Note: the PDK is modified. The flow below ran on IHP SG13G2 with a modified .lib file, in which the cells' delays, pin capacitances and power were randomly rescaled. The results are therefore not those of the original IHP SG13G2. The other PDK files (.lef, .gds, wire RC) are unchanged.

<file path="src/rtl/avr109_uart_rx_pkg.sv">
// Shared definitions for the AVR109 serial link: receiver state encoding and
// the bit-timing helper the matching transmitter uses as well.
package avr109_uart_rx_pkg;

    typedef enum logic [2:0] {
        ST_IDLE,
        ST_START,
        ST_DATA,
        ST_STOP,
        ST_BREAK
    } rx_state_e;

    // Clocks per bit, rounded to nearest; tx and rx must agree on this value.
    function automatic int unsigned bit_clks(input int unsigned clk_hz,
                                             input int unsigned baud);
        return (clk_hz + baud / 2) / baud;
    endfunction

    function automatic logic majority3(input logic a, input logic b, input logic c);
        return (a & b) | (a & c) | (b & c);
    endfunction

endpackage

</file>
<file path="src/rtl/avr109_sync2.sv">
// Two-flop synchronizer for an asynchronous input, with a selectable reset level.
module avr109_sync2 #(
    parameter logic RST_VAL = 1'b1
) (
    input  logic clk,
    input  logic rst,
    input  logic d,
    output logic q
);

    logic [1:0] sync_q;
    logic [1:0] sync_d;

    always_comb sync_d = {sync_q[0], d};

    // NOTE: clocked state uses non-blocking assignments so every flop samples
    // pre-edge values, independent of statement order.
    always_ff @(posedge clk or posedge rst) begin
        if (rst) sync_q <= {2{RST_VAL}};
        else     sync_q <= sync_d;
    end

    assign q = sync_q[1];

endmodule

</file>
<file path="src/rtl/avr109_uart_rx.sv">
// 8N1 serial receiver feeding the AVR109 command engine; each bit is resolved
// by a 3-sample majority vote around mid-bit.
module avr109_uart_rx #(
    parameter int unsigned CLK_FREQUENCY = 1000000,
    parameter int unsigned BAUD_RATE     = 19200
) (
    input  logic       clk,
    input  logic       rst,
    input  logic       rxd,
    input  logic       rx_enabled,
    output logic [7:0] rx_data,
    output logic       rx_avail,
    output logic       frame_err
);
    import avr109_uart_rx_pkg::*;

    localparam int unsigned BIT_CLKS = bit_clks(CLK_FREQUENCY, BAUD_RATE);
    localparam int unsigned HALF     = BIT_CLKS / 2;
    localparam int unsigned CNT_W    = $clog2(BIT_CLKS);

    typedef logic [CNT_W-1:0] cnt_t;

    localparam cnt_t CNT_S0     = cnt_t'(HALF - 1);
    localparam cnt_t CNT_S1     = cnt_t'(HALF);
    localparam cnt_t CNT_DECIDE = cnt_t'(HALF + 1);
    localparam cnt_t CNT_LAST   = cnt_t'(BIT_CLKS - 1);

    logic      line;
    rx_state_e state_q, state_d;
    cnt_t      cnt_q, cnt_d;
    logic [2:0] idx_q, idx_d;
    logic [7:0] shift_q, shift_d;
    logic [7:0] data_q, data_d;
    logic      s0_q, s0_d, s1_q, s1_d;
    logic      armed_q, armed_d;
    logic [1:0] warm_q, warm_d;
    logic      avail_q, avail_d;
    logic      ferr_q, ferr_d;
    logic      at_wrap, at_decide, vote;

    avr109_sync2 #(.RST_VAL(1'b1)) u_sync (
        .clk (clk),
        .rst (rst),
        .d   (rxd),
        .q   (line)
    );

    always_comb begin
        // NOTE: every variable gets a default first so no path infers a latch.
        state_d   = state_q;
        cnt_d     = cnt_q;
        idx_d     = idx_q;
        shift_d   = shift_q;
        data_d    = data_q;
        s0_d      = s0_q;
        s1_d      = s1_q;
        armed_d   = armed_q;
        avail_d   = 1'b0;
        ferr_d    = 1'b0;
        warm_d    = {warm_q[0], 1'b1};
        at_wrap   = (cnt_q == CNT_LAST);
        at_decide = (cnt_q == CNT_DECIDE);
        vote      = majority3(s0_q, s1_q, line);

        if (state_q != ST_IDLE) cnt_d = at_wrap ? '0 : cnt_q + 1'b1;
        if (cnt_q == CNT_S0) s0_d = line;
        if (cnt_q == CNT_S1) s1_d = line;

        case (state_q)
            ST_IDLE: begin
                cnt_d = '0;
                // The synchronizer shows its reset value for two cycles; only
                // arm once it reflects the real line.
                if (warm_q[1] && line) armed_d = 1'b1;
                if (rx_enabled && armed_q && !line) begin
                    state_d = ST_START;
                    armed_d = 1'b0;
                end
            end
            ST_START: begin
                if (at_decide && vote) begin
                    state_d = ST_IDLE;
                end else if (at_wrap) begin
                    state_d = ST_DATA;
                    idx_d   = '0;
                end
            end
            ST_DATA: begin
                if (at_decide) shift_d = {vote, shift_q[7:1]};
                if (at_wrap) begin
                    if (idx_q == 3'd7) state_d = ST_STOP;
                    else               idx_d   = idx_q + 1'b1;
                end
            end
            ST_STOP: begin
                if (at_decide) begin
                    if (vote) begin
                        data_d  = shift_q;
                        avail_d = 1'b1;
                        state_d = ST_IDLE;
                    end else begin
                        ferr_d  = 1'b1;
                        state_d = ST_BREAK;
                    end
                end
            end
            ST_BREAK: begin
                if (line) state_d = ST_IDLE;
            end
            default: state_d = ST_IDLE;
        endcase

        // Disabling discards any partial frame silently.
        if (!rx_enabled) begin
            state_d = ST_IDLE;
            data_d  = data_q;
            avail_d = 1'b0;
            ferr_d  = 1'b0;
        end
    end

    always_ff @(posedge clk or posedge rst) begin
        if (rst) begin
            state_q <= ST_IDLE;
            cnt_q   <= '0;
            idx_q   <= '0;
            shift_q <= '0;
            data_q  <= '0;
            s0_q    <= 1'b0;
            s1_q    <= 1'b0;
            armed_q <= 1'b0;
            warm_q  <= '0;
            avail_q <= 1'b0;
            ferr_q  <= 1'b0;
        end else begin
            state_q <= state_d;
            cnt_q   <= cnt_d;
            idx_q   <= idx_d;
            shift_q <= shift_d;
            data_q  <= data_d;
            s0_q    <= s0_d;
            s1_q    <= s1_d;
            armed_q <= armed_d;
            warm_q  <= warm_d;
            avail_q <= avail_d;
            ferr_q  <= ferr_d;
        end
    end

    assign rx_data   = data_q;
    assign rx_avail  = avail_q;
    assign frame_err = ferr_q;

endmodule

</file>
<file path="config.mk">
export PLATFORM = ihp-sg13g2
export DESIGN_NAME = avr109_uart_rx
export DESIGN_NICKNAME = d
export VERILOG_FILES = /design/src/rtl/avr109_uart_rx_pkg.sv /design/src/rtl/avr109_sync2.sv /design/src/rtl/avr109_uart_rx.sv
export SDC_FILE = /design/constraint.sdc
export NUM_CORES = 1
export LEC_CHECK = 0
export BUFFER_PORTS_ARGS = -buffer_cell sg13g2_buf_2
export CAP_MARGIN = 25
export CORE_AREA = 25 25 101 104
export DETAILED_ROUTE_END_ITERATION = 8
export DIE_AREA = 0 0 126 129
export LIB_FILES = /design/modified/sg13g2_stdcell_typ_1p20V_25C.lib
export PLACE_DENSITY = 0.87
export SLEW_MARGIN = 10
export SYNTH_ARGS = -nofsm -noshare
export SYNTH_HDL_FRONTEND = slang
export SYNTH_SLANG_ARGS = --single-unit
</file>
<file path="constraint.sdc">
create_clock -name clk -period 3 [get_ports clk]
set_clock_uncertainty 0.1 [all_clocks]
set_input_delay 0.45 -clock clk [delete_from_list [all_inputs] [get_ports clk]]
set_output_delay 0.45 -clock clk [all_outputs]
set_load 0.02 [all_outputs]
</file>
<file path="ihp-sg13g2_excerpts/config.mk">
# From ihp-sg13g2/config.mk (excerpt)
# The design's config.mk overrides what is set with ?=.
export DONT_USE_CELLS += \
sg13g2_lgcp_1 \
sg13g2_sighold \
sg13g2_slgcp_1 \
sg13g2_dfrbp_2
export MIN_ROUTING_LAYER    ?= Metal2
export MAX_ROUTING_LAYER    ?= Metal5
</file>
<file path="ihp-sg13g2_excerpts/tech.lef">
# From ihp-sg13g2/lef/sg13g2_tech.lef (excerpt)
LAYER Metal2
  TYPE ROUTING ;
  DIRECTION VERTICAL ;
  PITCH 0.48 ;
  WIDTH 0.20 ;
END Metal2
LAYER Metal3
  TYPE ROUTING ;
  DIRECTION HORIZONTAL ;
  PITCH 0.42 ;
  WIDTH 0.20 ;
END Metal3
LAYER Metal4
  TYPE ROUTING ;
  DIRECTION VERTICAL ;
  PITCH 0.48 ;
  WIDTH 0.20 ;
END Metal4
LAYER Metal5
  TYPE ROUTING ;
  DIRECTION HORIZONTAL ;
  PITCH 0.42 ;
  WIDTH 0.20 ;
END Metal5
# From ihp-sg13g2/lef/sg13g2_stdcell.lef (excerpt)
SITE CoreSite
  CLASS CORE ;
  SIZE 0.48 BY 3.78 ;
END CoreSite
</file>
<file path="ihp-sg13g2_excerpts/setRC.tcl">
# From ihp-sg13g2/setRC.tcl (excerpt)
# kohm/um and pF/um, for estimates until the routed wires are extracted.
set_layer_rc -layer Metal2 -resistance 2.53519E-03 -capacitance 1.69121E-04
set_layer_rc -layer Metal3 -resistance 1.54329E-03 -capacitance 1.82832E-04
set_layer_rc -layer Metal4 -resistance 6.31424E-04 -capacitance 1.66454E-04
set_layer_rc -layer Metal5 -resistance 6.84051E-04 -capacitance 8.57431E-05
set_wire_rc -signal -resistance 2.07259E-03 -capacitance 1.73072E-04
set_wire_rc -clock -resistance 2.48603E-03 -capacitance 1.44812E-04
</file>
<file path="ihp-sg13g2_excerpts/modified/cells.lib">
/* modified .lib (not the original values) */
/* Excerpt of the modified library that the flow read. Cells: for some kinds of gate, the type with
   the most instances after synthesis of the first run. Some cells of the worst setup path after
   synthesis of the first run are included. Some of that path's arcs have their delay table, with
   only the index points near the path's slews and loads. Further tables are examples, with their
   first few index points only. Everything else is left out. */
/* /design/modified/sg13g2_stdcell_typ_1p20V_25C.lib (modified) */
library (sg13g2_stdcell_typ_1p20V_25C) {
  delay_model : table_lookup;
  capacitive_load_unit (1,pf);
  leakage_power_unit : "1pW";
  time_unit : "1ns";
  voltage_unit : "1V";
  nom_voltage : 1.2;
  power_lut_template (POWER_7x7ds1) {
    variable_1 : input_transition_time;
    variable_2 : total_output_net_capacitance;
  }
  lu_table_template (TIMING_DELAY_7x7ds1) {
    variable_1 : input_net_transition;
    variable_2 : total_output_net_capacitance;
  }
  power_lut_template (passive_POWER_7x1ds1) {
    variable_1 : input_transition_time;
  }
  cell (sg13g2_a21oi_1) {
    area : 9.072;
    cell_leakage_power : 52.6594;
    pin (Y) {
      direction : "output";
      function : "!((A1*A2)+B1)";
      timing () {
        related_pin : "A1";
        timing_sense : negative_unate;
        timing_type : combinational;
        cell_rise (TIMING_DELAY_7x7ds1) {
          index_1 ("0.0186, 0.0966, 0.174");
          index_2 ("0.001, 0.0234, 0.039");
          values ( \
            "0.0600451, 0.22874, 0.343982", \
            "0.0929892, 0.270287, 0.386072", \
            "0.111023, 0.305219, 0.422477" \
          );
        }
      }
    }
    pin (A1) {
      direction : "input";
      capacitance : 0.00298378;
    }
    pin (A2) {
      direction : "input";
      capacitance : 0.003019;
    }
    pin (B1) {
      direction : "input";
      capacitance : 0.00284951;
    }
  }
  cell (sg13g2_and3_2) {
    area : 12.7008;
    cell_leakage_power : 199.56;
    pin (X) {
      direction : "output";
      function : "(A*B*C)";
      timing () {
        related_pin : "B";
        timing_sense : positive_unate;
        timing_type : combinational;
        cell_rise (TIMING_DELAY_7x7ds1) {
          index_1 ("0.174, 0.3294");
          index_2 ("0.001, 0.0468");
          values ( \
            "0.362548, 0.546002", \
            "0.444406, 0.635035" \
          );
        }
      }
    }
    pin (A) {
      direction : "input";
      capacitance : 0.0035507;
    }
    pin (B) {
      direction : "input";
      capacitance : 0.0035083;
    }
    pin (C) {
      direction : "input";
      capacitance : 0.0035137;
    }
  }
  cell (sg13g2_buf_16) {
    area : 45.36;
    cell_leakage_power : 637.279;
    pin (X) {
      direction : "output";
      function : "A";
      timing () {
        related_pin : "A";
        timing_sense : positive_unate;
        timing_type : combinational;
        cell_rise (TIMING_DELAY_7x7ds1) {
          index_1 ("0.0186, 0.0966");
          index_2 ("0.001, 0.3744");
          values ( \
            "0.0945886, 0.219602", \
            "0.158201, 0.285231" \
          );
        }
      }
    }
    pin (A) {
      direction : "input";
      capacitance : 0.0221649;
    }
  }
  cell (sg13g2_dfrbpq_1) {
    area : 48.9888;
    cell_leakage_power : 464.57;
    pin (Q) {
      direction : "output";
      function : "IQ";
      timing () {
        related_pin : "CLK";
        timing_sense : non_unate;
        timing_type : rising_edge;
        cell_rise (TIMING_DELAY_7x7ds1) {
          index_1 ("0.0186, 0.0966");
          index_2 ("0.0234, 0.039, 0.0648");
          values ( \
            "0.449759, 0.53769, 0.683586", \
            "0.527195, 0.615362, 0.760531" \
          );
        }
      }
    }
    pin (CLK) {
      direction : "input";
      capacitance : 0.00340671;
      internal_power () {
        rise_power (passive_POWER_7x1ds1) {
          index_1 ("0.0186, 0.0966");
          values ( \
            "0.0121515, 0.0117266" \
          );
        }
      }
    }
    pin (D) {
      direction : "input";
      capacitance : 0.00174613;
    }
    pin (RESET_B) {
      direction : "input";
      capacitance : 0.00625659;
    }
    ff (IQ,IQN) {
      clear : "RESET_B'";
      clocked_on : "CLK";
      next_state : "D";
    }
  }
  cell (sg13g2_inv_1) {
    area : 5.4432;
    cell_leakage_power : 30.2415;
    pin (Y) {
      direction : "output";
      function : "!(A)";
      timing () {
        related_pin : "A";
        timing_sense : negative_unate;
        timing_type : combinational;
        cell_rise (TIMING_DELAY_7x7ds1) {
          index_1 ("0.0186, 0.0966");
          index_2 ("0.001, 0.0234, 0.039");
          values ( \
            "0.0296132, 0.122252, 0.184517", \
            "0.0573601, 0.183426, 0.248172" \
          );
        }
      }
    }
    pin (A) {
      direction : "input";
      capacitance : 0.0028101;
    }
  }
  cell (sg13g2_mux2_1) {
    area : 18.144;
    cell_leakage_power : 130.56;
    pin (X) {
      direction : "output";
      function : "(!S*A0)+(S*A1)";
      timing () {
        related_pin : "A0";
        timing_sense : positive_unate;
        timing_type : combinational;
        cell_rise (TIMING_DELAY_7x7ds1) {
          index_1 ("0.0186, 0.0966");
          index_2 ("0.001, 0.0234");
          values ( \
            "0.129086, 0.244473", \
            "0.187112, 0.303043" \
          );
        }
      }
      internal_power () {
        related_pin : "S";
        rise_power (POWER_7x7ds1) {
          index_1 ("0.0186, 0.0966, 0.174");
          index_2 ("0.001, 0.0234, 0.039");
          values ( \
            "0.00934907, 0.00974109, 0.00976942", \
            "0.00925499, 0.00962713, 0.00968728", \
            "0.00922286, 0.00952207, 0.00958552" \
          );
        }
      }
    }
    pin (A0) {
      direction : "input";
      capacitance : 0.00305861;
    }
    pin (A1) {
      direction : "input";
      capacitance : 0.00317307;
    }
    pin (S) {
      direction : "input";
      capacitance : 0.00555534;
    }
  }
  cell (sg13g2_nand2b_1) {
    area : 9.072;
    cell_leakage_power : 59.1643;
    pin (Y) {
      direction : "output";
      function : "!(!A_N*B)";
    }
    pin (A_N) {
      direction : "input";
      capacitance : 0.0029821;
    }
    pin (B) {
      direction : "input";
      capacitance : 0.00402374;
    }
  }
  cell (sg13g2_nand3_1) {
    area : 9.072;
    pin (Y) {
      direction : "output";
      function : "!(A*B*C)";
      timing () {
        related_pin : "C";
        timing_sense : negative_unate;
        timing_type : combinational;
        cell_fall (TIMING_DELAY_7x7ds1) {
          index_1 ("0.0966, 0.174, 0.3294");
          index_2 ("0.001, 0.0234");
          values ( \
            "0.125997, 0.34012", \
            "0.151831, 0.380278", \
            "0.187338, 0.449052" \
          );
        }
      }
    }
    pin (A) {
      direction : "input";
      capacitance : 0.00383009;
    }
    pin (B) {
      direction : "input";
      capacitance : 0.00400262;
    }
    pin (C) {
      direction : "input";
      capacitance : 0.0039623;
    }
  }
  cell (sg13g2_nand3b_1) {
    area : 12.7008;
    pin (Y) {
      direction : "output";
      function : "!(!A_N*B*C)";
      timing () {
        related_pin : "C";
        timing_sense : negative_unate;
        timing_type : combinational;
        cell_fall (TIMING_DELAY_7x7ds1) {
          index_1 ("0.0966, 0.174");
          index_2 ("0.001, 0.0234");
          values ( \
            "0.129537, 0.344966", \
            "0.154934, 0.384603" \
          );
        }
      }
    }
    pin (A_N) {
      direction : "input";
      capacitance : 0.002956;
    }
    pin (B) {
      direction : "input";
      capacitance : 0.00395421;
    }
    pin (C) {
      direction : "input";
      capacitance : 0.00397649;
    }
  }
  cell (sg13g2_nor2_1) {
    area : 7.2576;
    cell_leakage_power : 58.8757;
    pin (Y) {
      direction : "output";
      function : "!(A+B)";
    }
    pin (A) {
      direction : "input";
      capacitance : 0.00374004;
    }
    pin (B) {
      direction : "input";
      capacitance : 0.00359044;
    }
  }
  cell (sg13g2_nor3_2) {
    area : 16.3296;
    pin (Y) {
      direction : "output";
      function : "!(A+B+C)";
      timing () {
        related_pin : "C";
        timing_sense : negative_unate;
        timing_type : combinational;
        cell_rise (TIMING_DELAY_7x7ds1) {
          index_1 ("0.174, 0.3294");
          index_2 ("0.001, 0.0468");
          values ( \
            "0.0904944, 0.338524", \
            "0.111659, 0.402633" \
          );
        }
      }
    }
    pin (A) {
      direction : "input";
      capacitance : 0.00708442;
    }
    pin (B) {
      direction : "input";
      capacitance : 0.00707471;
    }
    pin (C) {
      direction : "input";
      capacitance : 0.00685338;
    }
  }
  cell (sg13g2_o21ai_1) {
    area : 9.072;
    cell_leakage_power : 77.2504;
    pin (Y) {
      direction : "output";
      function : "!((A1+A2)*B1)";
      timing () {
        related_pin : "A2";
        timing_sense : negative_unate;
        timing_type : combinational;
        cell_rise (TIMING_DELAY_7x7ds1) {
          index_1 ("0.0966, 0.174");
          index_2 ("0.001, 0.0234, 0.039");
          values ( \
            "0.130088, 0.372948, 0.53238", \
            "0.160642, 0.424457, 0.584536" \
          );
        }
      }
      internal_power () {
        related_pin : "B1";
        rise_power (POWER_7x7ds1) {
          index_1 ("0.0186, 0.0966");
          index_2 ("0.001, 0.0234");
          values ( \
            "0.00234755, 0.00305944", \
            "0.00213496, 0.00273227" \
          );
        }
      }
    }
    pin (A1) {
      direction : "input";
      capacitance : 0.00428187;
    }
    pin (A2) {
      direction : "input";
      capacitance : 0.00424256;
    }
    pin (B1) {
      direction : "input";
      capacitance : 0.00407623;
    }
  }
  cell (sg13g2_tiehi) {
    area : 7.2576;
    cell_leakage_power : 34.8397;
    pin (L_HI) {
      direction : "output";
      function : "1";
    }
  }
  cell (sg13g2_xnor2_1) {
    area : 14.5152;
    cell_leakage_power : 136.337;
    pin (Y) {
      direction : "output";
      function : "!(A^B)";
      timing () {
        related_pin : "A";
        timing_sense : non_unate;
        timing_type : combinational;
        cell_rise (TIMING_DELAY_7x7ds1) {
          index_1 ("0.0186, 0.0966");
          index_2 ("0.001, 0.0234");
          values ( \
            "0.0788743, 0.270302", \
            "0.11881, 0.316945" \
          );
        }
      }
    }
    pin (A) {
      direction : "input";
      capacitance : 0.00635262;
    }
    pin (B) {
      direction : "input";
      capacitance : 0.00574979;
    }
  }
}
</file>
# results with the modified .lib
# Use of the excerpt's cells after synthesis of the first run
# synth_cell_usage
cell_type	count	area_um2
dfrbpq_1	37	1812.6
mux2_1	16	290.3
o21ai_1	12	108.9
nand2b_1	10	90.7
nor2_1	9	65.3
inv_1	9	49.0
nand3_1	8	72.6
a21oi_1	6	54.4
nand3b_1	5	63.5
xnor2_1	2	29.0
buf_16	1	45.4
nor3_2	1	16.3
and3_2	1	12.7
tiehi	1	7.3
types not in the excerpt (13)	35	364.6
all cells	153	3082.6

# Slew, load and delay along the worst setup path after synthesis of the first run
# OpenSTA, ideal clock, no wires.
# synth_launch
kind	register to register
launch_clk_at_ns	0.0000
# synth_arcs
cell_type	arc	edge_in_out	in_slew_ns	output_load_pF	arc_delay_ns	out_arrival_ns
dfrbpq_1	CLK->Q	rise->rise	0.0000	0.0368	0.5067	0.5067
and3_2	B->X	rise->rise	0.3181	0.0099	0.4756	0.9822
nand3b_1	C->Y	rise->fall	0.1088	0.0132	0.2522	1.2344
nor3_2	C->Y	fall->rise	0.2170	0.0200	0.2040	1.4384
nand3_1	C->Y	rise->fall	0.1967	0.0040	0.1883	1.6267
o21ai_1	A2->Y	fall->rise	0.1267	0.0017	0.1502	1.7769
# synth_path_end
arrival_ns	1.7769
t_required_ns	2.6087
slack_ns	0.8318

# results with the modified .lib
==> results of run 1 <==
==> cells in the mapped netlist (all sizes together) <==
master / count / area share
tiehi: 1 / 0.0024
dfrbpq: 37 / 0.59
mux2: 16 / 0.094
nand2b: 10 / 0.029
a21o: 1 / 0.0041
nand4: 1 / 0.0035
nand2: 11 / 0.028
xor2: 1 / 0.0047
xnor2: 2 / 0.0094
a221oi: 4 / 0.019
nor4: 3 / 0.014
o21ai: 12 / 0.035
nor3: 7 / 0.023
buf: 3 / 0.022
inv: 9 / 0.016
nand3: 8 / 0.024
a22oi: 3 / 0.011
nor2: 9 / 0.021
nand3b: 5 / 0.021
a21oi: 6 / 0.018
nor2b: 3 / 0.0088
and3: 1 / 0.0041
==> logic make-up after synthesis <==
family                 after synthesis  share of synthesized area
AO/OA/AOI/OAI                       26                     0.0865
XOR/XNOR                             3                     0.0141
multiplexers                        16                     0.0942
buffers and inverters               12                     0.0383
other                                1                    0.00235
flip-flops                          37                      0.588
AND/OR/NAND/NOR                     58                      0.177
==> worst max-delay path by stage <==
stage	slack, ns	cells after the start	start	endpoint
6_report	0.38	5	cnt_q[1]$_DFF_PP0_	rx_data[6]$_DFFE_PP0P_
5_1_grt	0.16	5	cnt_q[1]$_DFF_PP0_	rx_data[5]$_DFFE_PP0P_
4_1_cts	0.38	5	cnt_q[1]$_DFF_PP0_	rx_data[6]$_DFFE_PP0P_
3_5_place_dp	0.49	5	cnt_q[1]$_DFF_PP0_	rx_data[6]$_DFFE_PP0P_
3_3_place_gp	0.63	5	cnt_q[1]$_DFF_PP0_	rx_data[7]$_DFFE_PP0P_
2_1_floorplan	0.66	1	rst	armed_q$_DFFE_PP0P_
==> report_power, final <==
group | switching (W) | total, W | internal [W]
Clock | 0.000127 | 0.000293 | 0.000165
Combinational | 0.0000242 | 0.0000386 | 0.0000144
Sequential | 0.00000685 | 0.000742 | 0.000735
==> metrics by stage <==
| step | setup slack, ns | hold slack, ns | cells | util | area (um^2) |
|---|---|---|---|---|---|
| floorplan | 0.656 | 0.286 | 153 | - | 3080 |
| finish | 0.384 | 0.0803 | 186 | 0.591 | 3370 |
| global route | 0.164 | 0.0510 | 186 | 0.591 | 3370 |
| CTS | 0.383 | 0.0710 | 186 | 0.591 | 3370 |
| detailed placement | 0.492 | 0.287 | 174 | 0.564 | 3210 |
| global placement | 0.632 | 0.287 | 174 | 0.564 | 3210 |
==> flip-flops by register name, summed over array words and instances (netlist names) <==
| name | count |
|---|---|
| armed_q | 1 |
| cnt_q | 6 |
| frame_err | 1 |
| idx_q | 3 |
| rx_avail | 1 |
| rx_data | 8 |
| s0_q | 1 |
| s1_q | 1 |
| shift_q | 8 |
| state_q | 3 |
| u_sync.sync_q | 2 |
| warm_q | 2 |
==> cell usage in the layout, fill, tap and decap left out <==
cell,instances
a21o_1,1
a21oi_1,6
a221oi_1,4
a22oi_1,3
and3_2,1
buf_1,11
buf_2,16
buf_4,9
dfrbpq_1,37
inv_1,9
mux2_1,16
nand2_1,9
nand2_2,2
nand2b_1,10
nand3_1,8
nand3b_1,5
nand4_1,1
nor2_1,9
nor2b_1,3
nor3_1,6
nor3_2,1
nor4_1,2
nor4_2,1
o21ai_1,12
tiehi,1
xnor2_1,2
xor2_1,1
==> per-layer routing <==
layer	up-vias	GRT usage
Metal1	636	-
Metal2	532	0.107
Metal3	26	0.0653
Metal4	0	0
Metal5	-	0
==> layout make-up <==
type / instances / share of cell area
tie: 1 / 0.00215
timing repair buffer: 24 / 0.0587
clock buffer: 12 / 0.0468
multi-input combinational: 103 / 0.340
sequential: 37 / 0.538
inverter: 9 / 0.0145
==> metrics, run 1 <==
Setup Fix Bufs, Post-CTS=0; synth unique cells=27; Multi-input gate area=between 1000 and 1500 um^2; worst flop-to-flop path endpoint=rx_data[6]$_DFFE_PP0P_; global-route usage over all layers=0.0418; starting density of the core=0.541; final hold vios=0; Post-Syn Instances=between 150 and 200; max-fanout violation count=0; hold path cells=2; filler cell count=~290; P&R area growth vs syn=9.30%; CTS resizes=0; Core Area=5700 um^2; die area=16300 um^2; Reg2Reg Depth=5; vias in the first global route=1261; Crit path max-delay family=simple AND/OR/NAND/NOR gates; worst ir drop on vdd=0.00303 V; final setup vio count=0; hold buffers post-CTS=0; Via Count=1194; Slew @ Worst Pin=~0.61 ns; GRT overflow=0; max_cap viols=0; PwrDens=roughly 320 nW/um^2; setup TNS=0 ns; Final #Nets=about 190; PnR Total Power=between 0.001 and 0.0015 W; Metal2 Wirelength=roughly 2400 um; hold worst-path end=u_sync.sync_q[0]$_DFF_PP1_; Die Ht=129 um; first-pass GRT wire length=between 7000 and 8000 um; WL/cell=between 20 and 25 um; Antenna Violating Nets Remaining=0; register bit count reported by yosys=37; die width=126 um; final period demand of the worst path=~2.6 ns; critical path type=reg -> reg; RSZ-0062 raised after global routing=false; Yosys warnings=1; sequential cell area fraction in the yosys report=0.588; Sequential cell area=roughly 1800 um^2; Iter 0 DRT Violations=71; Crit path required time=3.10 ns; clock latency on the worst-skew pair=0.44 ns; crit-path max FO=8; CTS root buf=buf_4; synthesized area=between 3000 and 4000 um^2; Metal4 wire length=about 110 um; clock sinks=37; R2R Setup Slk=roughly 0.38 ns; Max Used Layer=Metal4; clk buf depth=2; Core Rows=20; worst min-delay path class=in -> reg; syn_nets=approximately 160; Slew Viols, Final=0; worst-path cell with the longest stage delay=dfrbpq_1; Pleak=a little over 100 nW; DR vias/cell=between 6 and 7; reg-to-reg startpoint=cnt_q[1]$_DFF_PP0_; critical path data arrival time=roughly 2.7 ns; startpoint types=register; DR pass1 iterations=4; achievable frequency=about 0.38 GHz; max incr delay on CP=between 0.6 and 0.7 ns; Tcrit/Tclk final=0.872; top-level port count=14; CP cell instances=nand2_2 -> nor4_2 -> nand3_1 -> buf_1 -> mux2_1; hold_sp=rxd; Buffers on Ports=13; Placer Congestion=0.498; DPL Wire Length=3440 um; largest net degree at the start of global routing=9; syn avg cell area=20.1 um^2; number of well taps=0; WP buf/inv=1; diode count=0; H-tree depth=3; DRT Wirelength=about 4500 um; number of CTS-inserted buffers=9; Crit. End Element=register; CTS tree=built; worst rel slew slack=0.757; Metal3 WL=approximately 1900 um; run status=completed; share of layout cells above drive strength 1=0.161; initial antenna violation count=0; # DRC=0; Clock Pin Slew Worst Setup and Hold Paths=0.08 ns
Note: power is estimated with default switching activity, not from simulation.
==> inputs of run 2 (changes only) <==
--- a/config.mk
+++ b/config.mk
@@ -5,13 +5,15 @@
 export SDC_FILE = /design/constraint.sdc
 export NUM_CORES = 1
 export LEC_CHECK = 0
+export ABC_AREA = 1
 export BUFFER_PORTS_ARGS = -buffer_cell sg13g2_buf_2
 export CAP_MARGIN = 25
 export CORE_AREA = 25 25 101 104
 export DETAILED_ROUTE_END_ITERATION = 8
 export DIE_AREA = 0 0 126 129
+export GPL_TIMING_DRIVEN = 0
 export LIB_FILES = /design/modified/sg13g2_stdcell_typ_1p20V_25C.lib
-export PLACE_DENSITY = 0.87
+export PLACE_DENSITY = 0.86
 export SLEW_MARGIN = 10
 export SYNTH_ARGS = -nofsm -noshare
 export SYNTH_HDL_FRONTEND = slang
# results with the modified .lib
==> run 2 against run 1 <==
Net effect:
- first-iteration DRC count shrank 23%
- clock-buffer cell count unchanged
- via count grew 2.3%
- setup slack worse by 0.11 ns
- highest routed layer unchanged
- flip-flop and latch count unchanged
==> metrics, run 2 <==
WL/cell=slightly below 20 um; PwrDens=just under 400 nW/um^2; Setup Fix Bufs, Post-CTS=0; Multi-input gate area=slightly below 1000 um^2; most frequent cells in the layout=dfrbpq_1 (37), nor2_1 (35), inv_1 (33); final hold vios=0; Die Ht=about 130 um; DR vias/cell=5.63; H-tree depth=3; setup TNS=0 ns; number of CTS-inserted buffers=9; critical path type=reg -> reg; Crit path required time=between 3 and 4 ns; Commonest cells post-synth=dfrbpq_1 (37), nor2_1 (35), inv_1 (33); post-synth top area share=0.601; top-level port count=14; final period demand of the worst path=2.72 ns; sequential cell area fraction in the yosys report=0.601; critical path data arrival time=2.77 ns; clk buf depth=2; Final #Nets=220; clock latency on the worst-skew pair=approximately 0.44 ns; filler cell count=~300; most common cell after layout, fill and taps aside=dfrbpq_1; largest net degree at the start of global routing=9; global-route usage over all layers=0.0414; clock sinks=37; syn_nets=approximately 190; CTS tree=built; number of well taps=0; Sequential cell area=between 1500 and 2000 um^2; Slew @ Worst Pin=around 0.46 ns; startpoint types=register; die area=approximately 16000 um^2; Pleak=between 100 and 150 nW; Crit. End Element=register; synth top area cells=dfrbpq_1 (60%), nor2_1 (8.4%), a21oi_1 (7.2%); DPL Wire Length=between 3000 and 4000 um; max_cap viols=0; Clock Pin Slew Worst Setup and Hold Paths=0.07 ns; worst rel slew slack=0.817; Core Rows=20; most common cell in the netlist=dfrbpq_1; Iter 0 DRT Violations=55; GRT overflow=0; DRT Wirelength=around 4300 um; # DRC=0; RSZ-0062 raised after global routing=false; die width=about 130 um; P&R area growth vs syn=11.1%; starting density of the core=0.530; synthesized area=~3000 um^2; share of layout cells above drive strength 1=0.175; DR pass1 iterations=4; Antenna Violating Nets Remaining=0; vias in the first global route=roughly 1200; share of the core filled with cells=0.588; run status=completed; worst min-delay path class=in -> reg; diode count=0; Via Count=~1200; hold buffers post-CTS=0; Buffers on Ports=13; CTS root buf=buf_4; crit-path max FO=8; max-fanout violation count=0; first-pass GRT wire length=7230 um; register bit count reported by yosys=37; Tcrit/Tclk final=0.907; Core Area=about 5700 um^2; Slew Viols, Final=0; CTS resizes=0; initial antenna violation count=0; ys flop type=dfrbpq_1; Yosys warnings=1; Post-Syn Instances=~180; top cell type by total area after synthesis=dfrbpq_1; Placer Congestion=0.469; syn avg cell area=around 16 um^2; worst ir drop on vdd=0.00163 V; final setup vio count=0; synth unique cells=23; achievable frequency=roughly 0.37 GHz
run 2: cell types whose count changed in the layout (fill, tap and decap cells not counted), sizes merged, moves of 4 or more:
cell and delta:
a21oi +20, a221oi -4, inv +25, mux2 -15, nand2b -8, nand3 -7, nand3b -5, nor2 +29
nor2b +8, nor3 +6, o21ai -8
run 2: critical path, stage by stage (launching register included):
cell      delay (ns)
dfrbpq_1        0.54
nand4_1         0.49
nor3_2          0.45
buf_8           0.29
buf_1           0.36
a21oi_1         0.21
run 2: per-stage QoR:
step                      worst slack [ns]  cell area, um^2  hold slack (ns)  cells  power [W]
after floorplan                      0.656             3020            0.286    184   0.000977
after global placement               0.203             3140            0.287    197    0.00100
after detailed placement             0.356             3190            0.294    205    0.00101
after CTS                            0.279             3350           0.0634    217    0.00130
after global routing                0.0833             3350           0.0583    217    0.00135
final                                0.279             3350           0.0853    217    0.00129
run 2: cell families after synthesis:
family / Yosys count / synth area share
simple gates: 78 / 0.219
flops: 37 / 0.601
buf+inv: 36 / 0.0740
compound gates: 31 / 0.0974
mux: 1 / 0.00661
other cells: 1 / 0.00241
run 2: power breakdown:
part	internal, W	switching, W
Sequential	0.000798	0.0000332
Combinational	0.0000584	0.000109
Clock	0.000165	0.000125
Total	0.00102	0.000267
run 2: routing by layer:
metal   vias up  global-route usage  routed length [um]
Metal5        -                   0                   0
Metal4        0                   0                  59
Metal3       20              0.0607                1800
Metal2      520               0.112                2430
Metal1      681                   -                   -
run 2: final timing paths:
kind / from / endpoint / slack (ns) / depth (start not counted)
hold / removal: rxd / u_sync.sync_q[0]$_DFF_PP1_ / 0.09 / 2
max in group asynchronous: rst / shift_q[2]$_DFFE_PP0P_ / 1.46 / 4
setup reg to reg: state_q[0]$_DFFE_PP0P_ / rx_data[2]$_DFFE_PP0P_ / 0.28 / 5
setup / recovery: state_q[0]$_DFFE_PP0P_ / rx_data[2]$_DFFE_PP0P_ / 0.28 / 5
hold reg to reg: u_sync.sync_q[0]$_DFF_PP1_ / u_sync.sync_q[1]$_DFF_PP1_ / 0.33 / 0
min in group asynchronous: rst / shift_q[4]$_DFFE_PP0P_ / 0.66 / 3
run 2: area by class of cell:
type                            instances  area share
Tie cell                                1     0.00217
Buffer                                  2     0.00975
Multi-Input combinational cell        110       0.291
Inverter                               34      0.0568
Clock buffer                           12      0.0471
Sequential cell                        37       0.541
Timing Repair Buffer                   21      0.0525
==> inputs of run 3 (changes only) <==
--- a/config.mk
+++ b/config.mk
@@ -8,12 +8,14 @@
 export ABC_AREA = 1
 export BUFFER_PORTS_ARGS = -buffer_cell sg13g2_buf_2
 export CAP_MARGIN = 25
-export CORE_AREA = 25 25 101 104
+export CELL_PAD_IN_SITES_DETAIL_PLACEMENT = 1
+export CELL_PAD_IN_SITES_GLOBAL_PLACEMENT = 1
+export CORE_AREA = 25 25 107 110
 export DETAILED_ROUTE_END_ITERATION = 8
-export DIE_AREA = 0 0 126 129
+export DIE_AREA = 0 0 132 135
 export GPL_TIMING_DRIVEN = 0
 export LIB_FILES = /design/modified/sg13g2_stdcell_typ_1p20V_25C.lib
-export PLACE_DENSITY = 0.86
+export PLACE_DENSITY = 0.9
 export SLEW_MARGIN = 10
 export SYNTH_ARGS = -nofsm -noshare
 export SYNTH_HDL_FRONTEND = slang
# results with the modified .lib
==> run 3 against run 2 <==
Net effect:
- via count rose by 0.98%
- critical endpoint is now rx_data[4]$_DFFE_PP0P_
- critical path type unchanged
- flip-flop and latch count unchanged
- core utilization fell by 9.1 points
- non-clock buffer count is the same
- setup slack better by 0.030 ns
- largest cell class unchanged
- register-to-register slack better by 0.03 ns
- sequential power is essentially flat
- clock power about the same
==> metrics, run 3 (synthesized netlist as in run 2, its figures left out) <==
Reg2Reg Depth=5; PwrDens=just under 400 nW/um^2; number of well taps=0; final period demand of the worst path=about 2.7 ns; critical path type=reg -> reg; DRT Wirelength=4710 um; most frequent cells in the layout=dfrbpq_1 (37), nor2_1 (35), inv_1 (33); most common cell after layout, fill and taps aside=dfrbpq_1; gr busiest metal=Metal2; vias in the first global route=~1300; diode count=0; Pleak=between 100 and 150 nW; Metal2 GRT Util=0.116; stages on the worst setup path=5; Crit path max-delay family=simple AND/OR/NAND/NOR gates; Final WS setup=0.309 ns; Die Ht=135 um; share of layout cells above drive strength 1=0.175; RSZ-0062 raised after global routing=false; max-fanout violation count=0; CTS root buf=buf_4; number of CTS-inserted buffers=9; Core Rows=22; Metal3 track demand over resource=0.0545; CTS resizes=0; starting density of the core=0.447; Crit path required time=3.08 ns; DR pass1 iterations=4; worst ir drop on vdd=0.00215 V; clock latency on the worst-skew pair=0.45 ns; clk buf depth=2; PnR Total Power=roughly 0.0013 W; Setup WS pre-CTS=between 0.2 and 0.3 ns; crit-path max FO=8; fin area=3350 um^2; die width=roughly 130 um; max_cap viols=0; Final #Nets=220; largest net degree at the start of global routing=9; GRT overflow=0; Tcrit/Tclk final=0.897; Buffers on Ports=13; max incr delay on CP=0.54 ns; grt Metal4 use=0; final setup vio count=0; WL/cell=roughly 22 um; setup TNS=0 ns; # DRC=0; CTS tree=built; final hold vios=0; Clock Pin Slew Worst Setup and Hold Paths=~0.08 ns; Slew @ Worst Pin=roughly 0.48 ns; Iter 0 DRT Violations=77; Setup Fix Bufs, Post-CTS=0; CP cell instances=nand4_1 -> nor3_2 -> buf_8 -> buf_1 -> a21oi_1; WP buf/inv=2; top-level port count=14; H-tree depth=3; worst min-delay path class=in -> reg; filler cell count=roughly 460; achievable frequency=between 0.3 and 0.4 GHz; Core Area=approximately 6700 um^2; die area=~18000 um^2; worst-path cell with the longest stage delay=dfrbpq_1; run status=completed; Area after DPL=3190 um^2; Slew Viols, Final=0; clock sinks=37; global-route usage over all layers=0.0405; critical path data arrival time=roughly 2.8 ns; DR vias/cell=5.68; Placer Congestion=0.472; Antenna Violating Nets Remaining=0; Crit. End Element=register; Via Count=about 1200; P&R area growth vs syn=11.1%; hold path cells=2; worst rel slew slack=0.810; startpoint types=register; first-pass GRT wire length=approximately 8000 um; initial antenna violation count=0; hold buffers post-CTS=0; DPL Wire Length=3680 um
## run 3: path summary, 6_finish.rpt
kind                                        start                         end  slack, ns
max reg2reg                state_q[0]$_DFFE_PP0P_      rx_data[4]$_DFFE_PP0P_       0.31
max in group asynchronous                     rst          cnt_q[0]$_DFF_PP0_       1.33
min reg2reg                   warm_q[0]$_DFF_PP0_         warm_q[1]$_DFF_PP0_       0.33
max                        state_q[0]$_DFFE_PP0P_      rx_data[4]$_DFFE_PP0P_       0.31
min                                           rxd  u_sync.sync_q[0]$_DFF_PP1_       0.09
min in group asynchronous                     rst      shift_q[2]$_DFFE_PP0P_       0.73
## run 3: power breakdown
| group | internal, W | switching [W] | total (W) |
|---|---|---|---|
| combinational | 0.0000584 | 0.000113 | 0.000171 |
| sequential | 0.000798 | 0.0000331 | 0.000831 |
| clock | 0.000165 | 0.000127 | 0.000292 |
## run 3: stage by stage
step                 util  hold slack [ns]  instances
CTS                 0.497           0.0730        217
global route        0.497           0.0437        217
floorplan               -            0.286        184
global placement    0.465            0.286        197
finish              0.497           0.0887        217
detailed placement  0.473            0.289        205
## run 3: layer usage
| layer | share of wire | wire (um) |
|---|---|---|
| Metal2 | 0.59 | 2760 |
| Metal3 | 0.40 | 1860 |
| Metal4 | 0.017 | 81 |
| Metal5 | 0 | 0 |
## run 3: worst reg2reg max path: stages, from the launching register on
cell	delay (ns)
dfrbpq_1	0.54
nand4_1	0.49
nor3_2	0.46
buf_8	0.29
buf_1	0.36
a21oi_1	0.19
## run 3: cell type report
cell class | count | area [um^2] | share of cell area
buffer | 2 | 32.7 | 0.00975
clock buffer | 12 | 158 | 0.0471
inverter | 34 | 191 | 0.0568
multi-input combinational | 110 | 974 | 0.291
sequential | 37 | 1810 | 0.541
tie | 1 | 7.26 | 0.00217
timing repair buffer | 21 | 176 | 0.0525
